This run uses the IHP SG13G2 PDK with a modified .lib file. The gates' delay, capacitance and power values were changed, so the results differ from those of the original IHP SG13G2. The other PDK files (.lef, .gds, wire RC) are unchanged.

`src/rtl/register_file_sb.sv`:
```
// Register file with two write ports, N_RD combinational reads and a per-register pending-write scoreboard.
// Latency: reads 0 cycles, writes visible next cycle (same cycle with RF_BYPASS_EN); collision/underflow registered.
// Backpressure: none on writes; reservations are refused via o_rsv_ready when a register's count is at max.
module register_file_sb #(
    parameter int REG_WIDTH  = 34,
    parameter int ADDR_WIDTH = 5,
    parameter int N_RD       = 3,
    parameter int PEND_W     = 2,
    parameter int ZERO_REG   = 1
) (
    input  logic                         clk,
    input  logic                         rst,
    input  logic [N_RD*ADDR_WIDTH-1:0]   i_rd_addr,
    output logic [N_RD*REG_WIDTH-1:0]    o_rd_data,
    output logic [N_RD-1:0]              o_rd_busy,
    input  logic                         i_wa_en,
    input  logic [ADDR_WIDTH-1:0]        i_wa_addr,
    input  logic [REG_WIDTH-1:0]         i_wa_data,
    input  logic                         i_wm_en,
    input  logic [ADDR_WIDTH-1:0]        i_wm_addr,
    input  logic [REG_WIDTH-1:0]         i_wm_data,
    input  logic                         i_rsv_en,
    input  logic [ADDR_WIDTH-1:0]        i_rsv_addr,
    output logic                         o_rsv_ready,
    output logic                         o_collision,
    output logic                         o_underflow_err
);

    localparam int DEPTH = 2 ** ADDR_WIDTH;
    localparam int NW    = PEND_W + 2;
    localparam logic [PEND_W-1:0] CNT_MAX = '1;

    logic [REG_WIDTH-1:0] mem     [DEPTH];
    logic [PEND_W-1:0]    cnt     [DEPTH];
    logic [PEND_W-1:0]    cnt_nxt [DEPTH];
    logic                 uf_any;
    logic                 wa_hit;
    logic                 wm_hit;
    logic                 rsv_hit;

    function automatic logic addr_ok(input logic [ADDR_WIDTH-1:0] a);
        return !((ZERO_REG != 0) && (a == '0));
    endfunction

    assign wa_hit      = i_wa_en && addr_ok(i_wa_addr);
    assign wm_hit      = i_wm_en && addr_ok(i_wm_addr);
    // Registered count only: no combinational path from the write ports.
    assign o_rsv_ready = addr_ok(i_rsv_addr) && (cnt[i_rsv_addr] != CNT_MAX);
    assign rsv_hit     = i_rsv_en && o_rsv_ready;

    always_comb begin
        uf_any = 1'b0;
        for (int r = 0; r < DEPTH; r++) begin
            logic [NW-1:0] net;
            net = NW'(cnt[r])
                + NW'(rsv_hit && (i_rsv_addr == ADDR_WIDTH'(r)))
                - NW'(wa_hit && (i_wa_addr == ADDR_WIDTH'(r)))
                - NW'(wm_hit && (i_wm_addr == ADDR_WIDTH'(r)));
            cnt_nxt[r] = net[NW-1] ? '0 : net[PEND_W-1:0];
            if (net[NW-1]) begin
                uf_any = 1'b1;
            end
        end
    end

    always_ff @(posedge clk) begin
        if (rst) begin
            for (int r = 0; r < DEPTH; r++) begin
                mem[r] <= '0;
                cnt[r] <= '0;
            end
            o_collision     <= 1'b0;
            o_underflow_err <= 1'b0;
        end else begin
            if (wa_hit) begin
                mem[i_wa_addr] <= i_wa_data;
            end
            // M is written last so it wins an address collision with A.
            if (wm_hit) begin
                mem[i_wm_addr] <= i_wm_data;
            end
            for (int r = 0; r < DEPTH; r++) begin
                cnt[r] <= cnt_nxt[r];
            end
            o_collision <= wa_hit && wm_hit && (i_wa_addr == i_wm_addr);
            if (uf_any) begin
                o_underflow_err <= 1'b1;
            end
        end
    end

    for (genvar k = 0; k < N_RD; k++) begin : g_rd
        logic [ADDR_WIDTH-1:0] ra;
        assign ra = i_rd_addr[k*ADDR_WIDTH +: ADDR_WIDTH];

        always_comb begin
            o_rd_data[k*REG_WIDTH +: REG_WIDTH] = mem[ra];
            o_rd_busy[k] = 1'b0;
`ifdef RF_BYPASS_EN
            if (wm_hit && (i_wm_addr == ra)) begin
                o_rd_data[k*REG_WIDTH +: REG_WIDTH] = i_wm_data;
            end else if (wa_hit && (i_wa_addr == ra)) begin
                o_rd_data[k*REG_WIDTH +: REG_WIDTH] = i_wa_data;
            end
            o_rd_busy[k] = NW'(cnt[ra]) > (NW'(wa_hit && (i_wa_addr == ra))
                                        + NW'(wm_hit && (i_wm_addr == ra)));
`else
            o_rd_busy[k] = (cnt[ra] != '0);
`endif
            if (!addr_ok(ra)) begin
                o_rd_data[k*REG_WIDTH +: REG_WIDTH] = '0;
                o_rd_busy[k] = 1'b0;
            end
        end
    end

endmodule

```
`config.mk`:
```
export PLATFORM = ihp-sg13g2
export DESIGN_NAME = register_file_sb
export DESIGN_NICKNAME = d
export VERILOG_FILES = /design/src/rtl/register_file_sb.sv
export SDC_FILE = /design/constraint.sdc
export NUM_CORES = 2
export LEC_CHECK = 0
export ABC_AREA = 1
export BUFFER_PORTS_ARGS = -buffer_cell sg13g2_buf_2
export CAP_MARGIN = 20
export CORE_ASPECT_RATIO = 0.7
export CORE_MARGIN = 24
export CORE_UTILIZATION = 55
export DETAILED_ROUTE_END_ITERATION = 8
export GPL_ROUTABILITY_DRIVEN = 0
export LIB_FILES = /design/modified/sg13g2_stdcell_typ_1p20V_25C.lib
export PLACE_DENSITY = 0.7
export SETUP_SLACK_MARGIN = 0.1
export SLEW_MARGIN = 5
export SYNTH_ARGS = -nofsm -noshare
export SYNTH_HDL_FRONTEND = slang
export SYNTH_SLANG_ARGS = --single-unit
```
`constraint.sdc`:
```
create_clock -name clk -period 2.6 [get_ports clk]
set_clock_uncertainty 0.05 [all_clocks]
set_input_delay 0.39 -clock clk [delete_from_list [all_inputs] [get_ports clk]]
set_output_delay 0.39 -clock clk [all_outputs]
set_load 0.005 [all_outputs]
```
`ihp-sg13g2_excerpts/config.mk`:
```
# Excerpt of ihp-sg13g2/config.mk
# A value set with ?= is a default, which the design's own settings replace.
export DONT_USE_CELLS += \
sg13g2_lgcp_1 \
sg13g2_sighold \
sg13g2_slgcp_1 \
sg13g2_dfrbp_2
export MIN_ROUTING_LAYER    ?= Metal2
export MAX_ROUTING_LAYER    ?= Metal5
```
`ihp-sg13g2_excerpts/tech.lef`:
```
# Excerpt of ihp-sg13g2/lef/sg13g2_tech.lef
LAYER Metal1
  TYPE ROUTING ;
  DIRECTION HORIZONTAL ;
  PITCH 0.42 ;
  WIDTH 0.16 ;
END Metal1
LAYER Metal2
  TYPE ROUTING ;
  DIRECTION VERTICAL ;
  PITCH 0.48 ;
  WIDTH 0.20 ;
END Metal2
LAYER Metal3
  TYPE ROUTING ;
  DIRECTION HORIZONTAL ;
  PITCH 0.42 ;
  WIDTH 0.20 ;
END Metal3
LAYER Metal4
  TYPE ROUTING ;
  DIRECTION VERTICAL ;
  PITCH 0.48 ;
  WIDTH 0.20 ;
END Metal4
LAYER Metal5
  TYPE ROUTING ;
  DIRECTION HORIZONTAL ;
  PITCH 0.42 ;
  WIDTH 0.20 ;
END Metal5
# Excerpt of ihp-sg13g2/lef/sg13g2_stdcell.lef
SITE CoreSite
  CLASS CORE ;
  SIZE 0.48 BY 3.78 ;
END CoreSite
```
`ihp-sg13g2_excerpts/setRC.tcl`:
```
# Excerpt of ihp-sg13g2/setRC.tcl
# Resistance in kohm and capacitance in pF, per um of wire. Final timing uses extracted values instead.
set_layer_rc -layer Metal2 -resistance 2.53519E-03 -capacitance 1.69121E-04
set_layer_rc -layer Metal3 -resistance 1.54329E-03 -capacitance 1.82832E-04
set_layer_rc -layer Metal4 -resistance 6.31424E-04 -capacitance 1.66454E-04
set_layer_rc -layer Metal5 -resistance 6.84051E-04 -capacitance 8.57431E-05
set_wire_rc -signal -resistance 2.07259E-03 -capacitance 1.73072E-04
set_wire_rc -clock -resistance 2.48603E-03 -capacitance 1.44812E-04
```
`ihp-sg13g2_excerpts/modified/cells.lib`:
```
/* modified .lib: these are not the original PDK's values */
/* An excerpt, not the whole library; the values are the modified ones that the flow read. It holds,
   for a selection of cell families, the type with the most instances after synthesis. It also
   covers part of the worst setup path after layout. Some of that path's arcs have their delay
   table, with only the index points near the path's slews and loads. Of an arc's conditions, only
   those that set its delay on the path are kept. Further tables are examples, with their first few
   index points only. Everything else is left out. */
/* /design/modified/sg13g2_stdcell_typ_1p20V_25C.lib (modified) */
library (sg13g2_stdcell_typ_1p20V_25C) {
  delay_model : table_lookup;
  capacitive_load_unit (1,pf);
  leakage_power_unit : "1pW";
  time_unit : "1ns";
  voltage_unit : "1V";
  input_threshold_pct_fall : 50;
  input_threshold_pct_rise : 50;
  nom_voltage : 1.2;
  output_threshold_pct_fall : 50;
  output_threshold_pct_rise : 50;
  slew_lower_threshold_pct_fall : 20;
  slew_lower_threshold_pct_rise : 20;
  slew_upper_threshold_pct_fall : 80;
  slew_upper_threshold_pct_rise : 80;
  power_lut_template (POWER_7x7ds1) {
    variable_1 : input_transition_time;
    variable_2 : total_output_net_capacitance;
  }
  lu_table_template (TIMING_DELAY_7x7ds1) {
    variable_1 : input_net_transition;
    variable_2 : total_output_net_capacitance;
  }
  power_lut_template (passive_POWER_7x1ds1) {
    variable_1 : input_transition_time;
  }
  cell (sg13g2_a21oi_1) {
    area : 9.072;
    cell_leakage_power : 250.705;
    pin (Y) {
      direction : "output";
      function : "!((A1*A2)+B1)";
      max_capacitance : 0.3;
      timing () {
        related_pin : "B1";
        timing_sense : negative_unate;
        timing_type : combinational;
        when : "(A1 * !A2)";
        cell_rise (TIMING_DELAY_7x7ds1) {
          index_1 ("0.0966, 0.174");
          index_2 ("0.001, 0.0234");
          values ( \
            "0.0650415, 0.193938", \
            "0.0801371, 0.224518" \
          );
        }
      }
      internal_power () {
        related_pin : "B1";
        rise_power (POWER_7x7ds1) {
          index_1 ("0.0186, 0.0966, 0.174");
          index_2 ("0.001, 0.0234, 0.039");
          values ( \
            "0.00220478, 0.00264468, 0.0026041", \
            "0.00214634, 0.00240001, 0.00244723", \
            "0.00229774, 0.00232475, 0.00238325" \
          );
        }
      }
    }
    pin (A1) {
      direction : "input";
      capacitance : 0.00286322;
    }
    pin (A2) {
      direction : "input";
      capacitance : 0.00289702;
    }
    pin (B1) {
      direction : "input";
      capacitance : 0.00273438;
    }
  }
  cell (sg13g2_and2_1) {
    area : 9.072;
    cell_leakage_power : 253.202;
    pin (X) {
      direction : "output";
      function : "(A*B)";
      max_capacitance : 0.3;
      timing () {
        related_pin : "A";
        timing_sense : positive_unate;
        timing_type : combinational;
        cell_rise (TIMING_DELAY_7x7ds1) {
          index_1 ("0.0186, 0.0966, 0.174");
          index_2 ("0.001, 0.0234, 0.039");
          values ( \
            "0.0583418, 0.118872, 0.157331", \
            "0.0866687, 0.148056, 0.186447", \
            "0.105258, 0.167372, 0.205962" \
          );
        }
      }
    }
    pin (A) {
      direction : "input";
      capacitance : 0.00213575;
    }
    pin (B) {
      direction : "input";
      capacitance : 0.00213034;
    }
  }
  cell (sg13g2_buf_1) {
    area : 7.2576;
    cell_leakage_power : 242.697;
    pin (X) {
      direction : "output";
      function : "A";
      max_capacitance : 0.3;
    }
    pin (A) {
      direction : "input";
      capacitance : 0.00176544;
    }
  }
  cell (sg13g2_buf_2) {
    area : 9.072;
    pin (X) {
      direction : "output";
      function : "A";
      max_capacitance : 0.6;
      timing () {
        related_pin : "A";
        timing_sense : positive_unate;
        timing_type : combinational;
        cell_fall (TIMING_DELAY_7x7ds1) {
          index_1 ("0.174, 0.3294");
          index_2 ("0.078, 0.1296, 0.216");
          values ( \
            "0.223496, 0.281504, 0.37829", \
            "0.262231, 0.320174, 0.416827" \
          );
        }
      }
    }
    pin (A) {
      direction : "input";
      capacitance : 0.00204302;
    }
  }
  cell (sg13g2_dfrbpq_1) {
    area : 48.9888;
    cell_leakage_power : 1005.72;
    pin (Q) {
      direction : "output";
      function : "IQ";
      max_capacitance : 0.3;
      timing () {
        related_pin : "CLK";
        timing_sense : non_unate;
        timing_type : rising_edge;
        cell_rise (TIMING_DELAY_7x7ds1) {
          index_1 ("0.0186, 0.0966, 0.174");
          index_2 ("0.001, 0.0234");
          values ( \
            "0.168817, 0.23928", \
            "0.209394, 0.280478", \
            "0.237116, 0.30807" \
          );
        }
      }
    }
    pin (CLK) {
      direction : "input";
      capacitance : 0.00290816;
      internal_power () {
        rise_power (passive_POWER_7x1ds1) {
          index_1 ("0.0186, 0.0966");
          values ( \
            "0.0149132, 0.0143917" \
          );
        }
      }
    }
    pin (D) {
      direction : "input";
      capacitance : 0.0014906;
    }
    pin (RESET_B) {
      direction : "input";
      capacitance : 0.00534099;
    }
    ff (IQ,IQN) {
      clear : "RESET_B'";
      clocked_on : "CLK";
      next_state : "D";
    }
  }
  cell (sg13g2_inv_1) {
    area : 5.4432;
    cell_leakage_power : 112.146;
    pin (Y) {
      direction : "output";
      function : "!(A)";
      max_capacitance : 0.3;
      timing () {
        related_pin : "A";
        timing_sense : negative_unate;
        timing_type : combinational;
        cell_fall (TIMING_DELAY_7x7ds1) {
          index_1 ("0.0186, 0.0966");
          index_2 ("0.001, 0.0234, 0.039, 0.0648");
          values ( \
            "0.0176966, 0.0642119, 0.0948811, 0.145538", \
            "0.0353189, 0.104886, 0.138379, 0.190157" \
          );
        }
      }
    }
    pin (A) {
      direction : "input";
      capacitance : 0.00246601;
    }
  }
  cell (sg13g2_mux2_1) {
    area : 18.144;
    cell_leakage_power : 544.409;
    pin (X) {
      direction : "output";
      function : "(!S*A0)+(S*A1)";
      max_capacitance : 0.3;
      timing () {
        related_pin : "A0";
        timing_sense : positive_unate;
        timing_type : combinational;
        cell_rise (TIMING_DELAY_7x7ds1) {
          index_1 ("0.0186, 0.0966");
          index_2 ("0.001, 0.0234");
          values ( \
            "0.080873, 0.153164", \
            "0.117227, 0.189858" \
          );
        }
      }
    }
    pin (A0) {
      direction : "input";
      capacitance : 0.00214102;
    }
    pin (A1) {
      direction : "input";
      capacitance : 0.00222115;
    }
    pin (S) {
      direction : "input";
      capacitance : 0.00388874;
    }
  }
  cell (sg13g2_nand2_1) {
    area : 7.2576;
    cell_leakage_power : 179.553;
    pin (Y) {
      direction : "output";
      function : "!(A*B)";
      max_capacitance : 0.3;
      timing () {
        related_pin : "A";
        timing_sense : negative_unate;
        timing_type : combinational;
        cell_fall (TIMING_DELAY_7x7ds1) {
          index_1 ("0.6408, 1.263");
          index_2 ("0.0234, 0.039");
          values ( \
            "0.417862, 0.544884", \
            "0.563774, 0.731111" \
          );
        }
      }
      internal_power () {
        related_pin : "B";
        rise_power (POWER_7x7ds1) {
          index_1 ("0.0186, 0.0966");
          index_2 ("0.001, 0.0234");
          values ( \
            "0.00195651, 0.00210449", \
            "0.0018035, 0.00196796" \
          );
        }
      }
    }
    pin (A) {
      direction : "input";
      capacitance : 0.00219331;
    }
    pin (B) {
      direction : "input";
      capacitance : 0.00226337;
    }
  }
  cell (sg13g2_nor2_1) {
    area : 7.2576;
    cell_leakage_power : 107.801;
    pin (Y) {
      direction : "output";
      function : "!(A+B)";
      max_capacitance : 0.3;
      timing () {
        related_pin : "B";
        timing_sense : negative_unate;
        timing_type : combinational;
        cell_fall (TIMING_DELAY_7x7ds1) {
          index_1 ("0.0186, 0.0966");
          index_2 ("0.0648, 0.108");
          values ( \
            "0.193216, 0.304792", \
            "0.251978, 0.363604" \
          );
        }
      }
    }
    pin (A) {
      direction : "input";
      capacitance : 0.00231092;
    }
    pin (B) {
      direction : "input";
      capacitance : 0.00221849;
    }
  }
  cell (sg13g2_o21ai_1) {
    area : 9.072;
    cell_leakage_power : 195.026;
    pin (Y) {
      direction : "output";
      function : "!((A1+A2)*B1)";
      max_capacitance : 0.3;
      timing () {
        related_pin : "A1";
        timing_sense : negative_unate;
        timing_type : combinational;
        cell_rise (TIMING_DELAY_7x7ds1) {
          index_1 ("0.0186, 0.0966");
          index_2 ("0.001, 0.0234");
          values ( \
            "0.0795414, 0.266116", \
            "0.113464, 0.304678" \
          );
        }
      }
    }
    pin (A1) {
      direction : "input";
      capacitance : 0.00252866;
    }
    pin (A2) {
      direction : "input";
      capacitance : 0.00250545;
    }
    pin (B1) {
      direction : "input";
      capacitance : 0.00240722;
    }
  }
  cell (sg13g2_or2_1) {
    area : 9.072;
    cell_leakage_power : 167.747;
    pin (X) {
      direction : "output";
      function : "(A+B)";
      max_capacitance : 0.3;
      timing () {
        related_pin : "A";
        timing_sense : positive_unate;
        timing_type : combinational;
        cell_rise (TIMING_DELAY_7x7ds1) {
          index_1 ("0.0186, 0.0966");
          index_2 ("0.001, 0.0234");
          values ( \
            "0.0687674, 0.149256", \
            "0.114107, 0.195234" \
          );
        }
      }
    }
    pin (A) {
      direction : "input";
      capacitance : 0.001975;
    }
    pin (B) {
      direction : "input";
      capacitance : 0.0018377;
    }
  }
  cell (sg13g2_tiehi) {
    area : 7.2576;
    cell_leakage_power : 124.842;
    pin (L_HI) {
      direction : "output";
      function : "1";
    }
  }
  cell (sg13g2_xnor2_1) {
    area : 14.5152;
    cell_leakage_power : 455.755;
    pin (Y) {
      direction : "output";
      function : "!(A^B)";
      max_capacitance : 0.3;
      timing () {
        related_pin : "A";
        timing_sense : non_unate;
        timing_type : combinational;
        cell_rise (TIMING_DELAY_7x7ds1) {
          index_1 ("0.0186, 0.0966, 0.174");
          index_2 ("0.001, 0.0234");
          values ( \
            "0.0527642, 0.180823", \
            "0.0794797, 0.212026", \
            "0.0960758, 0.238976" \
          );
        }
      }
    }
    pin (A) {
      direction : "input";
      capacitance : 0.00449743;
    }
    pin (B) {
      direction : "input";
      capacitance : 0.00407065;
    }
  }
}
```
(results with the modified .lib)
Use of the excerpt's cells after synthesis
{"cell_type": "nand2_1", "n": 2374, "area_um2": 17229.5}
{"cell_type": "a21oi_1", "n": 2226, "area_um2": 20194.3}
{"cell_type": "buf_1", "n": 1814, "area_um2": 13165.3}
{"cell_type": "dfrbpq_1", "n": 1118, "area_um2": 54769.5}
{"cell_type": "inv_1", "n": 1054, "area_um2": 5737.1}
{"cell_type": "o21ai_1", "n": 996, "area_um2": 9035.7}
{"cell_type": "nor2_1", "n": 411, "area_um2": 2982.9}
{"cell_type": "buf_2", "n": 131, "area_um2": 1188.4}
{"cell_type": "xnor2_1", "n": 75, "area_um2": 1088.6}
{"cell_type": "and2_1", "n": 50, "area_um2": 453.6}
{"cell_type": "mux2_1", "n": 3, "area_um2": 54.4}
{"cell_type": "or2_1", "n": 2, "area_um2": 18.1}
{"cell_type": "tiehi", "n": 1, "area_um2": 7.3}
{"cell_type": "types not in the excerpt (24)", "n": 2644, "area_um2": 28628.4}
{"cell_type": "total", "n": 12899, "area_um2": 154553.2}

Cell delays on the worst setup path of the routed design
With extracted wires. A load is pins plus wire; the timer also models wire resistance, so a delay can differ from the table's value at that load.
{"block": "layout_launch", "path_type": "in2reg", "input_arrival_ns": 0.3900}
{"cell_type": "buf_2", "arc": "A to X", "edges": "rise to rise", "wire_delay_in_ns": 0.0001, "in_slew_ns": 0.0002, "output_load_pF": 0.0156, "arc_delay_ns": 0.0701}
{"cell_type": "inv_1", "arc": "A to Y", "edges": "rise to fall", "wire_delay_in_ns": 0.0001, "in_slew_ns": 0.0418, "output_load_pF": 0.0096, "arc_delay_ns": 0.0434}
{"cell_type": "nor3_1", "arc": "C to Y", "edges": "fall to rise", "wire_delay_in_ns": 0.0000, "in_slew_ns": 0.0346, "output_load_pF": 0.0450, "arc_delay_ns": 0.5267}
{"cell_type": "nand2_1", "arc": "A to Y", "edges": "rise to fall", "wire_delay_in_ns": 0.0019, "in_slew_ns": 0.6760, "output_load_pF": 0.0234, "arc_delay_ns": 0.4257}
{"cell_type": "inv_1", "arc": "A to Y", "edges": "fall to rise", "wire_delay_in_ns": 0.0007, "in_slew_ns": 0.3222, "output_load_pF": 0.0066, "arc_delay_ns": 0.0875}
{"cell_type": "nor2_1", "arc": "B to Y", "edges": "rise to fall", "wire_delay_in_ns": 0.0000, "in_slew_ns": 0.0754, "output_load_pF": 0.0842, "arc_delay_ns": 0.2837}
{"cell_type": "nand2_1", "arc": "A to Y", "edges": "fall to rise", "wire_delay_in_ns": 0.0023, "in_slew_ns": 0.3088, "output_load_pF": 0.0030, "arc_delay_ns": 0.0964}
{"cell_type": "inv_1", "arc": "A to Y", "edges": "rise to fall", "wire_delay_in_ns": 0.0000, "in_slew_ns": 0.0863, "output_load_pF": 0.0641, "arc_delay_ns": 0.1821}
{"cell_type": "buf_2", "arc": "A to X", "edges": "fall to fall", "wire_delay_in_ns": 0.0014, "in_slew_ns": 0.1791, "output_load_pF": 0.1130, "arc_delay_ns": 0.2560}
{"cell_type": "buf_1", "arc": "A to X", "edges": "fall to fall", "wire_delay_in_ns": 0.0133, "in_slew_ns": 0.1860, "output_load_pF": 0.0474, "arc_delay_ns": 0.2210}
{"cell_type": "a21oi_1", "arc": "B1 to Y", "edges": "fall to rise", "wire_delay_in_ns": 0.0012, "in_slew_ns": 0.1538, "output_load_pF": 0.0055, "arc_delay_ns": 0.1043}
{"cell_type": "a22oi_1", "arc": "B2 to Y", "edges": "rise to fall", "wire_delay_in_ns": 0.0000, "in_slew_ns": 0.0825, "output_load_pF": 0.0124, "arc_delay_ns": 0.1002}
{"block": "layout_path_end", "arrival_time_ns": 2.8085, "required_ns": 2.8256, "setup_slack_ns": 0.0170}

(results with the modified .lib)
==> results.txt <==
The clock net sink count came out at 1118. Entering global routing, the biggest net connects 17 pins. The number of instances in the placed design came out at 14.7k. The final critical-path required period came out at 2580 ps.

The kind of end point of the critical path is a register. The critical path required time came out at 2830 ps. The post-route netlist has 9.74% of its cells at a drive strength greater than 1. The startpoint identified for the worst hold timing path is i_wm_data[7].

For this design the static power due to leakage is 15000 nW. The clock latency on the worst-skew pair came out at 430 ps. The final design utilization is 64.3%.

The top achievable clock speed is 387 MHz. The cell count after synthesis came out at 12.9k. In this run the cell area of the synthesized design comes to 155000 µm².

The wire length on Metal4 came out at 110000 µm. The path class of the tightest hold or removal check is in2reg. The combined global-route utilization of all metal layers came out at 24.7%. The first detailed-routing pass took 7 iterations.

In this run the remaining antenna-violating nets after routing total 0. Leaving out fill and tap cells, the most frequent cells in the layout are sg13g2_nand2_1 (2370), sg13g2_a21oi_1 (2212), sg13g2_buf_1 (1578). The reported max-cap violation count came out at 0. OpenSTA, run right after detailed placement, puts the worst setup slack at -288 ps.

After synthesis, the netlist uses 37 different library cells. In this run the critical register-to-register path is launched from cnt[23][1]. The post-detailed-route DRC marker count came out at 0. Wire segments on Metal3 add up to 299000 µm in the final route.

The power density of the placed cells came out at 320 nW/µm². The final reports fail on max-fanout violations. The number of clock buffers added by TritonCTS is 189.

Setup repair after global routing could not meet its margin everywhere. The final number of max-transition violations came out at 0. The maximum level of the CTS H-tree came out at 5. The final wirelength is 673000 µm. The final non-filler cell total came out at 14.9k. The die height is 492 µm. The post-detailed-placement half-perimeter wirelength came out at 549000 µm. The number of hold-repair buffers added at the cts stage is 0. The largest driver fanout on the critical path is 8.

The area of the die came out at 335000 µm². After clock tree synthesis, the clock-pin slew on the worst setup and hold paths is 30 ps. The number of vias after detailed routing came out at 111k. The worst setup path is launched from a primary input. The wire length of the first global-routing pass came out at 907000 µm.

The routed via count divided by cell count is 7.47. The worst supply voltage drop on vdd is 24400 µV. The area inside the core boundary is 278000 µm². The final setup violation count is 0.

The most common cell after layout, fill and taps aside is sg13g2_nand2_1. The final count of hold timing violations came to 0. Measured against its own limit, the worst slew margin works out to 67.6%.

The detailed router put a total of 219000 µm of wire on Metal2. The slew at the pin with the worst max-slew slack is 813 ps. In this run the core area contains 116 standard-cell rows. Sorting the synthesized cells by area gives the leading types as sg13g2_dfrbpq_1 (35%), sg13g2_a21oi_1 (13%), sg13g2_nand2_1 (11%). The buffer type at the clock tree root is sg13g2_buf_16.

The fraction of the cycle the final worst path needs came out at 99.3%. Tracing the worst setup path back leads to its startpoint at i_wm_en. The total number of nets in the final design is 15.0k.

The post-synthesis to final-layout area growth came out at 15.6%. The clock tree from TritonCTS is done. The number of max-fanout violations in the final report came out at 2. The top-area cell type share of the netlist area came out at 35.4%. For this run, the number of Yosys warnings is 1. Measured along the x axis, the die boundary spans 682 µm. The synthesis-stage register bit count is 1118. The flow inserted 0 tap cells. The routed length per placed instance is 45.2 µm. The via count of the first global-routing pass came to 100k.

The initial utilization of the core area, before any placement, comes to 55.6%. The detailed router finished its first iteration with 15.2k violations. The total congestion overflow after global routing came out at 0. The I/O pin count came out at 211.

Across all setup checks in the final design, the least slack found is 17.0 ps. The number of port buffers came out at 210. The run finished, with violations left. Data arrives at the worst endpoint at 2810 ps. The initial antenna violation count is 16. The portion of the post-synthesis area used by sequential elements is 35.4%. The average instance in the mapped netlist occupies 12.0 µm². The library cell with the largest summed area after synthesis is sg13g2_dfrbpq_1. The worst setup path is of the in2reg kind.

The maximum root-to-sink buffer count is 4.
==> kinds of logic after synthesis <==
logic type,Yosys count,synth area share (%)
xor+xnor,104,0.977
flops,1118,35.4
buf+inv,3052,13.6
simple gates,3876,20.0
other cells,1,0.00470
compound gates,4745,29.9
mux,3,0.0352
==> worst paths after layout <==
path	slack (ps)	cells after the start	to
worst max-delay path	20	12	mem[8][30]
worst min register to register	280	2	mem[27][10]
worst min-delay path	140	3	mem[30][7]
worst max register to register	440	18	o_underflow_err
==> timing repair <==
action                     in CTS  in global routing
pin swaps                      19                 42
setup buffers                   7                  5
resized for setup             143                217
setup endpoints to repair      98                 98
==> critical path, stage by stage <==
cell and delay (ps):
sg13g2_buf_2 70, sg13g2_inv_1 40, sg13g2_nor3_1 530, sg13g2_nand2_1 430
sg13g2_inv_1 90, sg13g2_nor2_1 280, sg13g2_nand2_1 100, sg13g2_inv_1 180
sg13g2_buf_2 260, sg13g2_buf_1 220, sg13g2_a21oi_1 100, sg13g2_a22oi_1 100
==> sequential cells by signal, indices dropped and copies added (netlist names) <==
signal,count
o_underflow_err,1
cnt,62
o_collision,1
mem,1054
==> report_power, final <==
part           internal, W  switching [W]  total, W
registers           0.0325       0.000348    0.0328
clock network       0.0121        0.00582    0.0179
logic              0.00195        0.00454   0.00649
total               0.0465         0.0107    0.0573
==> synth_stat cells <==
| master | count |
|---|---|
| sg13g2_xnor2_1 | 75 |
| sg13g2_and3_1 | 20 |
| sg13g2_inv_2 | 11 |
| sg13g2_mux2_1 | 3 |
| sg13g2_a22oi_1 | 1372 |
| sg13g2_nand4_1 | 57 |
| sg13g2_inv_8 | 1 |
| sg13g2_a21oi_1 | 2226 |
| sg13g2_inv_1 | 1054 |
| sg13g2_or3_1 | 1 |
| sg13g2_nor2b_2 | 18 |
| sg13g2_nand2_1 | 2374 |
| sg13g2_nor3_2 | 12 |
| sg13g2_o21ai_1 | 996 |
| sg13g2_a21o_1 | 20 |
| sg13g2_buf_1 | 1814 |
| sg13g2_xor2_1 | 29 |
| sg13g2_nand3_1 | 422 |
| sg13g2_buf_4 | 14 |
| sg13g2_nor2_2 | 30 |
| sg13g2_nor2b_1 | 35 |
| sg13g2_nor2_1 | 411 |
| sg13g2_buf_2 | 131 |
| sg13g2_buf_8 | 18 |
| sg13g2_dfrbpq_1 | 1118 |
| sg13g2_or2_1 | 2 |
| sg13g2_inv_4 | 4 |
| sg13g2_nor3_1 | 243 |
| sg13g2_a21oi_2 | 9 |
| sg13g2_buf_16 | 5 |
| sg13g2_nand2b_1 | 59 |
| sg13g2_nor4_1 | 35 |
| sg13g2_nand3b_1 | 56 |
| sg13g2_a221oi_1 | 122 |
| sg13g2_tiehi | 1 |
| sg13g2_and2_1 | 50 |
| sg13g2_nand2_2 | 51 |
==> layer usage <==
layer | GRT usage [%] | part of all wire, %
Metal2 | 46.6 | 33
Metal3 | 41.6 | 44
Metal4 | 6.70 | 16
Metal5 | 4.46 | 6.5
==> per-stage QoR <==
stage | hold WS [ps] | total power, W | setup TNS (ps) | cell area (µm²)
2_1_floorplan | 245 | 0.0362 | 0 | 163000
3_3_place_gp | 260 | 0.0389 | -4970 | 168000
3_5_place_dp | 264 | 0.0390 | -8590 | 168000
4_1_cts | 18.2 | 0.0564 | 0 | 178000
5_1_grt | 39.3 | 0.0579 | 0 | 179000
6_report | 136 | 0.0573 | 0 | 179000
==> area by class of cell <==
type | instances | area (µm²)
fill | 15100 | 99100
multi-input combinational | 8728 | 79000
sequential | 1118 | 54800
timing repair buffer | 2628 | 21700
clock buffer | 202 | 9140
tie | 1118 | 8110
inverter | 1070 | 5910
antenna | 18 | 98.0
No activity file was read; power rests on OpenSTA's default activity.
